### config.mk
export PLATFORM = asap7
export DESIGN_NAME = pid_suma_pwm
export DESIGN_NICKNAME = d
export VERILOG_FILES = /design/src/rtl/pid_suma_pwm.sv
export SDC_FILE = /design/constraint.sdc
export NUM_CORES = 1
export LEC_CHECK = 0
export CORE_MARGIN = 1.2
export CORE_UTILIZATION = 35
export CORNER = BC
export CTS_CLUSTER_DIAMETER = 30
export DETAILED_ROUTE_END_ITERATION = 8
export DONT_BUFFER_PORTS = 1
export PLACE_DENSITY = 0.58
export SYNTH_ARGS = -nofsm -noshare
export SYNTH_HDL_FRONTEND = slang
export SYNTH_SLANG_ARGS = --single-unit
### constraint.sdc
# times in ps, capacitances in fF
create_clock -name clk -period 625 [get_ports clk]
set_clock_uncertainty 5 [all_clocks]
set_input_delay 62.5 -clock clk [delete_from_list [all_inputs] [get_ports clk]]
set_output_delay 62.5 -clock clk [all_outputs]
set_load 5 [all_outputs]
### src/rtl/pid_suma_pwm.sv
// pid_suma_pwm -- final PID stage: sums the P, I and D terms, scales and saturates the
// result into an unsigned duty word, and drives a free-running PWM output.
//
// Ports:
//   clk      system clock, rising edge
//   rst      asynchronous active-low reset
//   etapa6   one-cycle strobe, Psal/Isal/Dsal valid
//   Psal     proportional term, 18-bit signed
//   Isal     integral term, 18-bit signed
//   Dsal     derivative term, 18-bit signed
//   duty     registered saturated duty (pending value)
//   sat_hi   last update clipped high
//   sat_lo   last update clipped low (negative)
//   listo    one-cycle pulse, new duty valid
//   pwm      registered PWM output
//
// Parameters: DUTY_W (duty/counter width, <= 31), SHIFT (arithmetic right shift of the
// sum), PRESC (clocks per PWM tick, >= 1).
//
// Configuration macro PID_PWM_SYNC_UPDATE_EN:
//   defined     -> the active duty loads from duty only when the PWM counter wraps to 0
//   not defined -> the active duty follows duty directly (may change mid-period)

module pid_suma_pwm #(
    parameter int unsigned DUTY_W = 8,
    parameter int unsigned SHIFT  = 8,
    parameter int unsigned PRESC  = 1
) (
    input  logic              clk,
    input  logic              rst,
    input  logic              etapa6,
    input  logic [17:0]       Psal,
    input  logic [17:0]       Isal,
    input  logic [17:0]       Dsal,
    output logic [DUTY_W-1:0] duty,
    output logic              sat_hi,
    output logic              sat_lo,
    output logic              listo,
    output logic              pwm
);

    localparam int unsigned PW   = (PRESC > 1) ? $clog2(PRESC) : 1;
    localparam int          DMAX = (1 << DUTY_W) - 1;

    // Sum / scale / saturate datapath
    logic signed [19:0] sum;
    logic signed [19:0] q;
    logic signed [31:0] q_ext;
    logic [DUTY_W-1:0]  duty_new;
    logic               hi_new;
    logic               lo_new;

    // Three 18-bit terms need at most 20 bits, so the sum cannot overflow.
    assign sum   = {{2{Psal[17]}}, Psal} + {{2{Isal[17]}}, Isal} + {{2{Dsal[17]}}, Dsal};
    assign q     = sum >>> SHIFT;
    assign q_ext = 32'(q);

    always_comb begin
        duty_new = '0;
        hi_new   = 1'b0;
        lo_new   = 1'b0;
        if (q_ext < 0) begin
            lo_new = 1'b1;
        end else if (q_ext > DMAX) begin
            duty_new = '1;
            hi_new   = 1'b1;
        end else begin
            duty_new = DUTY_W'(q_ext);
        end
    end

    always_ff @(posedge clk or negedge rst) begin
        if (!rst) begin
            duty   <= '0;
            sat_hi <= 1'b0;
            sat_lo <= 1'b0;
            listo  <= 1'b0;
        end else begin
            if (etapa6) begin
                duty   <= duty_new;
                sat_hi <= hi_new;
                sat_lo <= lo_new;
            end
            listo <= etapa6;
        end
    end

    // PWM timebase
    logic [PW-1:0]     presc_q;
    logic [DUTY_W-1:0] cnt_q;
    logic [DUTY_W-1:0] duty_act;
    logic              tick;
    logic              wrap;

    assign tick = (presc_q == PW'(PRESC - 1));
    assign wrap = tick && (cnt_q == '1);

    always_ff @(posedge clk or negedge rst) begin
        if (!rst) begin
            presc_q <= '0;
            cnt_q   <= '0;
            pwm     <= 1'b0;
        end else begin
            presc_q <= tick ? '0 : presc_q + PW'(1);
            if (tick) begin
                cnt_q <= cnt_q + DUTY_W'(1);
            end
            pwm <= (cnt_q < duty_act);
        end
    end

`ifdef PID_PWM_SYNC_UPDATE_EN
    // Loading on the wrap edge picks up the pre-strobe duty when a strobe coincides,
    // so every period runs with a single duty value.
    always_ff @(posedge clk or negedge rst) begin
        if (!rst) begin
            duty_act <= '0;
        end else if (wrap) begin
            duty_act <= duty;
        end
    end
`else
    assign duty_act = duty;

    logic unused_wrap;
    assign unused_wrap = wrap;
`endif

endmodule
==> impl_metrics.csv, run 1 <==
group,metric,value,unit
sta,final_max_slew_viol_count,0,
global_route,grt-ovfl-total,0,
hold_path,min_path_type,"in2async",
sta,worst_pin_slew,104,ps
synthesis,synthArstFlopShare,100,%
floorplan,std_cell_rows,35,
synthesis,synthCells,249,
worst_setup_path,cp_max_fo,9,
global_route,grt_max_degree,21,
synthesis,ys_ff_latch,20,
floorplan,start_util,36.7,%
finish,fin_area,36.9,sq um
floorplan,die_x,12.2,um
clock_network,cts_tree,"done",
floorplan,die_area,150,sq um
sta,min_period,329,ps
worst_setup_path,worstPathArrival,354,ps
worst_setup_path,cp-start-kind,"input port",
power,vdd_ir_drop_max,1.83,mV
drt,vias,2247,
drt,avgViaCountPerCell,6.61,
placed_design,detailed_place.area,36.4,sq um
finish,drive_above_1_share,29.6,%
clock_network,cts-buffers-inserted,3,
sta,tns,0,ps
synthesis,synth_area_per_cell,0.136,sq um
finish,antennaDiodeCount,0,
clock_network,htree_levels,1,
drt,drc_errors,0,
placed_design,hpwlAfterDp,539,um
flow_run,maxCapViolations,0,
sta,finalCritPeriodShare,52.7,%
drt,firstDrtPassIters,4,
synthesis,yosysSeqAreaShare,22.4,%
synthesis,synth_area,33.9,sq um
synthesis,synth_flop_cell,"DFFASRHQNx1",
synthesis,synth_cell_types,37,
sta,whs,2.65,ps
floorplan,io_pins,69,
finish,fin_nets,344,
outcome,status,"completed",
sta,setup_slack,296,ps
power,p_leak,21.3,nW
sta,finalHoldViolations,0,
global_route,first_global_vias,2273,
placed_design,pre_cts_ws,262,ps
floorplan,die_h,12.2,um
drt,wl_per_cell,1.79,um
global_route,grt_pass1_wl,1.04,mm
clock_network,clock_path_buffers,2,
clock_network,cts_resized,0,
sta,relSlewSlack,67.5,%
worst_setup_path,worstPathRequired,650,ps
sta,fmax,3040,MHz
synthesis,synth_warnings,1,
placed_design,port_buffers,0,
sta,setup_viol,0,
floorplan,core,92.4,sq um
power,power_density,7430,nW/um^2
clock_network,clk_latency,34,ps
finish,synthToLayoutAreaGrowth,9.00,%
placed_design,gp_congestion,0.535,
clock_network,clk_pin_slew,24,ps
worst_setup_path,endpoint_kind,"register",
clock_network,cts.sinks,20,
drt,antenna_left,0,
global_route,grt.total_usage,5.11,%
sta,rsz0062_at_grt,"false",
clock_network,cts_setup_buffers,0,
power,finalPower,0.274,mW
worst_setup_path,path_class,"in2reg",
drt,drtIter0Drc,81,
drt,wl,609,um
clock_network,cts_root_buffer,"BUFx2",
worst paths after layout:
path                       slack, ps      from        to  cells past startpoint
max reg2reg                      401   duty[0]       pwm                      8
min reg2reg                       42  cnt_q[0]  cnt_q[0]                      0
max in group asynchronous        577       rst   duty[6]                      1
min                                3       rst     listo                      0
max                              296  Psal[11]   duty[5]                      9
min in group clk                  10    etapa6     listo                      0
power by group:
group          total [mW]  internal, mW  switching (mW)
clock              0.0285        0.0137          0.0148
combinational       0.180        0.0812          0.0986
sequential         0.0659        0.0572         0.00872
cell usage after synthesis, types with 3 or more instances:
| cell | count | area [sq um] |
|---|---|---|
| NAND3x1 | 3 | 0.481 |
| AND2x2 | 12 | 1.05 |
| AOI21x1 | 3 | 0.350 |
| INVx1 | 29 | 1.27 |
| OAI21x1 | 7 | 0.816 |
| NOR2x1 | 14 | 1.22 |
| OA21x2 | 10 | 1.02 |
| AOI221x1 | 3 | 0.612 |
| FAx1 | 16 | 3.27 |
| XNOR2x2 | 6 | 0.962 |
| DFFASRHQNx1 | 20 | 7.58 |
| OR4x1 | 3 | 0.306 |
| AND3x1 | 8 | 0.700 |
| OR2x2 | 5 | 0.437 |
| AO21x1 | 9 | 0.787 |
| AO32x1 | 3 | 0.350 |
| OAI22x1 | 8 | 1.17 |
| NAND2x1 | 9 | 0.787 |
| OR3x1 | 17 | 1.49 |
| AND4x1 | 8 | 0.816 |
| XOR2x2 | 22 | 3.53 |
| AO221x1 | 3 | 0.437 |
| MAJx2 | 12 | 1.57 |
cell families after synthesis:
logic type | share of synthesized area, %
flops | 22.4
other cells | 0.129
xor+xnor | 13.8
simple gates | 22.2
compound gates | 22.6
buf+inv | 4.61
fa+ha+maj | 14.3
registers in the layout (all words and copies together) (netlist names):
| register | count |
|---|---|
| listo | 1 |
| cnt_q | 8 |
| sat_lo | 1 |
| duty | 8 |
| pwm | 1 |
| sat_hi | 1 |
area by class of cell:
type	instances	area [sq um]
timing repair buffer	1	0.0729
clock buffer	4	0.394
inverter	29	1.27
tie	20	0.875
fill	464	55.5
multi-input combinational	196	24.7
tap	70	2.04
sequential	20	7.58
critical path, cell delays in order:
cell and delay (ps):
FAx1 76, XOR2x2 44, AND4x1 30, AND3x1 20, AOI221x1 19, AO21x1 21, AO22x2 19, OA211x2 31
OR4x1 28
layer usage:
metal	track usage [%]	up-vias	wire (um)	part of all wire, %
M1	-	865	-	-
M4	2.87	38	70	11
M5	2.03	0	42	6.9
M2	10.3	1233	218	36
M6	0	0	0	0
M7	0	-	0	0
M3	9.84	111	278	46
per-stage QoR:
stage / utilization [%] / cells
after floorplan: - / 268
after global placement: 39.4 / 335
after detailed placement: 39.4 / 335
after CTS: 39.9 / 339
after global routing: 40.0 / 340
final: 40.0 / 340
layout by cell type (no fill, tap or decap), types with 4 or more instances in the layout:
cell type	netlist	layout
FAx1	16	16
MAJx2	12	12
XOR2x2	22	22
AND3x1	8	8
AND2x2	12	12
XNOR2x2	6	6
OA21x2	10	10
OAI21x1	7	7
TIEHIx1	1	20
OAI22x1	8	8
NAND2x1	9	9
BUFx2	2	4
INVx1	29	29
NOR2x1	14	14
AO21x1	9	9
AND4x1	8	8
OR3x1	17	17
OR2x2	5	5
DFFASRHQNx1	20	20
repair_timing:
item,4_1_cts,5_1_grt
hold buffers,0,1
endpoints found under the hold margin,0,16
setup endpoints to repair,0,0
No activity file was read; power rests on OpenSTA's default activity.
==> run 2: changes to the inputs <==
--- a/config.mk
+++ b/config.mk
@@ -11,7 +11,7 @@
 export CTS_CLUSTER_DIAMETER = 30
 export DETAILED_ROUTE_END_ITERATION = 8
 export DONT_BUFFER_PORTS = 1
-export PLACE_DENSITY = 0.58
+export PLACE_DENSITY = 0.6
 export SYNTH_ARGS = -nofsm -noshare
 export SYNTH_HDL_FRONTEND = slang
 export SYNTH_SLANG_ARGS = --single-unit
==> constraint.sdc (replaced) <==
# times in ps, capacitances in fF
create_clock -name clk -period 270 [get_ports clk]
set_clock_uncertainty 5 [all_clocks]
set_input_delay 27 -clock clk [delete_from_list [all_inputs] [get_ports clk]]
set_output_delay 27 -clock clk [all_outputs]
set_load 5 [all_outputs]
==> impl_metrics.csv, run 2 (same netlist as run 1, synthesis figures left out) <==
group,metric,value,unit
placed_design,pre_cts_ws,-36.6,ps
worst_setup_path,reg2reg_setup_slack,47,ps
placed_design,hpwlAfterDp,560,um
global_route,grt_max_degree,21,
floorplan,die_x,12.2,um
global_route,first_global_vias,2447,
outcome,status,"completed",
sta,finalCritPeriodShare,93.4,%
drt,firstDrtPassIters,2,
drt,antenna_left,0,
clock_network,cts_tree,"done",
clock_network,htree_levels,1,
worst_setup_path,critPathTopFamily,"compound AO/OA/AOI/OAI gates",
finish,final_common_cell,"BUFx3",
sta,min_period,252,ps
drt,drc_errors,0,
power,vdd_ir_drop_max,4.30,mV
finish,fin_nets,408,
drt,drtIter0Drc,54,
global_route,grt.total_usage,5.11,%
drt,wl_m2,231,um
worst_setup_path,cpPeakStageDelay,52,ps
finish,multi_input_area,24.7,sq um
worst_setup_path,cp_max_fo,9,
floorplan,die_area,150,sq um
placed_design,detailed_place.area,41.4,sq um
finish,synthToLayoutAreaGrowth,25.7,%
clock_network,cts-buffers-inserted,3,
placed_design,gp_congestion,0.522,
finish,drive_above_1_share,43.7,%
clock_network,cts.sinks,20,
sta,final_max_slew_viol_count,0,
sta,fmax,3970,MHz
power,p_leak,25.7,nW
sta,setup_viol,0,
clock_network,cts_resized,0,
power,finalPower,0.714,mW
clock_network,cts_root_buffer,"BUFx2",
worst_setup_path,cpMaxStageDelayCell,"FAx1",
worst_setup_path,worstPathRequired,295,ps
finish,top_regs,"cnt_q x8, duty x8",
sta,worst_pin_slew,63.3,ps
finish,fillCellCount,485,
finish,regArea,7.58,sq um
clock_network,clk_pin_slew,24,ps
sta,relSlewSlack,80.2,%
global_route,grt-ovfl-total,0,
sta,rsz0062_at_grt,"false",
drt,vias,2497,
clock_network,clk_latency,34,ps
worst_setup_path,cp-start-kind,"input port",
finish,fin_area,42.5,sq um
clock_network,clock_path_buffers,2,
finish,antennaDiodeCount,0,
drt,dr_wl_m3,291,um
floorplan,std_cell_rows,35,
worst_setup_path,path_class,"in2reg",
flow_run,maxCapViolations,0,
drt,avgViaCountPerCell,6.18,
worst_setup_path,critical_path.cell_chain,"FAx1 -> XOR2x2 -> AND4x1 -> AND3x1 -> AOI221x1 -> AO21x1 -> AO22x2 -> OA211x2 -> OR4x1",
floorplan,die_h,12.2,um
placed_design,port_buffers,0,
floorplan,core,92.4,sq um
worst_setup_path,worst-path-buf-inv,0,
drt,wl_m4,56,um
worst_setup_path,worstPathArrival,278,ps
global_route,grt_pass1_wl,1.05,mm
worst_setup_path,endpoint_kind,"register",
floorplan,io_pins,69,
sta,setup_slack,17.9,ps
power,power_density,16800,nW/um^2
sta,whs,3.15,ps
drt,wl,623,um
drt,wl_per_cell,1.54,um
finish,final_cell_mix,"BUFx3, INVx1, XOR2x2, DFFASRHQNx1, TIEHIx1",
floorplan,start_util,36.7,%
sta,finalHoldViolations,0,
hold_path,min_path_type,"in2reg",
drt,highest_layer,"M5",
## run 2: cell count changes in the layout (fill, tap and decap cells not counted)
cell and delta:
AO21x2 +2, BUFx6f +1, AO21x1 -2, BUFx3 +60
BUFx2 +3
## run 2: final timing paths
| check | end | start | cells past startpoint |
|---|---|---|---|
| hold reg to reg | cnt_q[0] | cnt_q[0] | 0 |
| max in group asynchronous | cnt_q[0] | rst | 2 |
| setup reg to reg | pwm | duty[0] | 8 |
| min in group asynchronous | cnt_q[5] | rst | 2 |
| setup / recovery | duty[7] | Isal[9] | 9 |
| hold / removal | duty[5] | etapa6 | 2 |
## run 2: layout make-up
| class | instances | share of cell area, % |
|---|---|---|
| clock buffers | 4 | 0.925 |
| inverters | 29 | 2.98 |
| multi-input cells | 196 | 58.1 |
| flip-flops and latches | 20 | 17.8 |
| well taps | 70 | 4.80 |
| tie cells | 20 | 2.06 |
| repair buffers | 65 | 13.4 |
## run 2: metal layers
| layer | global-route usage, % | vias to the layer above |
|---|---|---|
| M1 | - | 992 |
| M2 | 10.7 | 1339 |
| M3 | 10.0 | 123 |
| M4 | 2.18 | 43 |
| M5 | 2.17 | 0 |
| M6 | 0 | 0 |
| M7 | 0 | - |
## run 2: report_power, final
| group | total (mW) | internal [mW] | switching, mW |
|---|---|---|---|
| Sequential | 0.152 | 0.132 | 0.0195 |
| Clock | 0.0652 | 0.0317 | 0.0334 |
| Combinational | 0.497 | 0.253 | 0.244 |
| Total | 0.714 | 0.418 | 0.296 |
## run 2: what timing repair did
item                                    4_1_cts  5_1_grt
hold buffers                                  4        0
setup buffers                                 0        5
endpoints found under the hold margin        28        0
endpoints found under the setup margin        0       10
## run 2: per-stage QoR
stage,utilization (%),instances,TNS (ps)
final,46.1,404,0
after detailed placement,44.8,391,-329
after floorplan,-,268,-361
after global placement,44.8,391,-292
after CTS,45.6,399,0
after global routing,46.1,404,0
## run 2: worst reg2reg max path, stage by stage, from the launching register on
cell and delay (ps):
DFFASRHQNx1 49, INVx1 25, AO21x1 23, AO22x1 17, AO22x1 20, MAJx2 21
MAJx2 20, MAJx2 20, MAJx2 19
==> run 3: changes to the inputs <==
--- a/config.mk
+++ b/config.mk
@@ -11,7 +11,7 @@
 export CTS_CLUSTER_DIAMETER = 30
 export DETAILED_ROUTE_END_ITERATION = 8
 export DONT_BUFFER_PORTS = 1
-export PLACE_DENSITY = 0.6
+export PLACE_DENSITY = 0.58
 export SYNTH_ARGS = -nofsm -noshare
 export SYNTH_HDL_FRONTEND = slang
 export SYNTH_SLANG_ARGS = --single-unit
==> constraint.sdc (replaced) <==
# times in ps, capacitances in fF
create_clock -name clk -period 250 [get_ports clk]
set_clock_uncertainty 5 [all_clocks]
set_input_delay 25 -clock clk [delete_from_list [all_inputs] [get_ports clk]]
set_output_delay 25 -clock clk [all_outputs]
set_load 5 [all_outputs]
==> impl_metrics.csv, run 3 (same netlist as run 1, synthesis figures left out) <==
group,metric,value,unit
clock_network,cts_tree,"done",
floorplan,die_area,150,sq um
drt,wl_per_cell,1.55,um
clock_network,clock_path_buffers,2,
floorplan,die_h,12.2,um
global_route,m2_usage,11.3,%
floorplan,start_util,36.7,%
power,power_density,18300,nW/um^2
drt,wl,629,um
worst_setup_path,r2r-start,"duty[0]",
sta,fmax,3980,MHz
floorplan,core,92.4,sq um
finish,finalNonFillerCells,406,
finish,top_regs,"cnt_q x8, duty x8",
global_route,grt_use_m4,2.21,%
floorplan,die_x,12.2,um
finish,fillCellCount,499,
flow_run,maxCapViolations,0,
drt,avgViaCountPerCell,6.29,
worst_setup_path,cp_max_fo,5,
sta,worst_pin_slew,64.3,ps
worst_setup_path,path_class,"in2reg",
worst_setup_path,path_depth,10,
finish,antennaDiodeCount,0,
sta,setup_viol,2,
drt,antenna_left,0,
clock_network,cts-buffers-inserted,3,
drt,firstDrtPassIters,2,
power,vdd_ir_drop_max,6.21,mV
clock_network,clk_pin_slew,24,ps
worst_setup_path,critPathTopFamily,"compound AO/OA/AOI/OAI gates",
finish,drive_above_1_share,44.0,%
worst_setup_path,reg2reg_to,"pwm",
clock_network,cts_root_buffer,"BUFx2",
worst_setup_path,worst-path-buf-inv,1,
sta,setup_slack,-0.947,ps
sta,tns,-1.27,ps
clock_network,cts.sinks,20,
placed_design,port_buffers,0,
worst_setup_path,cpMaxStageDelayCell,"FAx1",
worst_setup_path,endpoint_kind,"register",
sta,finalHoldViolations,0,
placed_design,dp_cells,394,
drt,drtIter0Drc,54,
clock_network,cts_resized,0,
clock_network,htree_levels,1,
global_route,grt_pass1_wl,1.12,mm
worst_setup_path,worstPathArrival,276,ps
worst_setup_path,reg2reg_setup_slack,41,ps
finish,final_cell_mix,"BUFx3, INVx1, XOR2x2, DFFASRHQNx1, TIEHIx1",
worst_setup_path,critical_path.cell_chain,"FAx1 -> BUFx3 -> XOR2x2 -> AND4x1 -> AND3x1 -> AOI221x1 -> AO21x1 -> AO22x2 -> OA211x2 -> OR4x1",
floorplan,std_cell_rows,35,
power,p_leak,25.8,nW
placed_design,hpwlAfterDp,562,um
sta,final_max_slew_viol_count,0,
outcome,status,"complete, but fails checks",
sta,rsz0062_at_grt,"true",
finish,multi_input_area,24.8,sq um
finish,fin_nets,410,
floorplan,io_pins,69,
global_route,grt-ovfl-total,0,
drt,drc_errors,0,
finish,regArea,7.58,sq um
sta,relSlewSlack,79.9,%
global_route,first_global_vias,2620,
worst_setup_path,worstPathRequired,275,ps
global_route,grt_max_degree,21,
placed_design,gp_congestion,0.540,
finish,post-route-util,46.2,%
power,finalPower,0.779,mW
global_route,grt-busiest-layer,"M2",
sta,finalCritPeriodShare,100,%
global_route,grt.total_usage,5.40,%
worst_setup_path,cpPeakStageDelay,46,ps
worst_setup_path,timing.reg2reg.worst_path_depth,8,
placed_design,pre_cts_ws,-52.9,ps
sta,min_period,251,ps
finish,synthToLayoutAreaGrowth,26.1,%
global_route,use_m3,10.6,%
worst_setup_path,cp-start-kind,"input port",
drt,vias,2553,
hold_path,min_path_type,"in2async",
finish,final_common_cell,"BUFx3",
outcome,violations,"setup timing",
clock_network,clk_latency,34,ps
==> run 3: cell count changes in the layout (fill, tap and decap cells not counted), sizes merged <==
cell / before / now
OA211: 1 / 2
BUF: 69 / 70
==> run 3: per-stage QoR <==
stage                     cell area, sq um  hold slack (ps)
after floorplan                       34.7             3.10
after CTS                             42.6             1.02
after detailed placement              41.6             3.62
after global routing                  42.7            0.654
final                                 42.7             1.16
after global placement                41.6             3.51
==> run 3: report_power, final <==
| group | internal (mW) | total [mW] | switching [mW] |
|---|---|---|---|
| clock network | 0.0343 | 0.0700 | 0.0357 |
| logic | 0.279 | 0.545 | 0.266 |
| registers | 0.143 | 0.164 | 0.0212 |
| total | 0.456 | 0.779 | 0.323 |
==> run 3: cell type report <==
cell class	count	area share, %
sequential	20	17.8
timing repair buffer	66	13.4
inverter	29	2.97
tap	70	4.78
multi-input combinational	197	58.1
tie	20	2.05
clock buffer	4	0.922
==> run 3: routing by layer <==
layer  routed length [um]  vias up
M2                    226     1380
M4                     63       40
M7                      0        -
M3                    291      133
M5                     47        0
M6                      0        0
M1                      -     1000
==> run 3: worst max path at each step <==
stage / end / slack, ps / from
final: duty[5] / -0.9 / Dsal[10]
after global routing: duty[7] / -10 / Dsal[10]
after CTS: duty[5] / -0.6 / Dsal[10]
after detailed placement: duty[7] / -53 / Isal[11]
after global placement: duty[5] / -50 / Isal[11]
after floorplan: duty[7] / -61 / Isal[13]
==> run 3: repair_timing <==
action,in CTS,in global routing
hold buffers,4,1
gates cloned,1,0
setup buffers,2,0
setup endpoints to repair,10,10
hold endpoints to repair,29,1
pin swaps,5,7
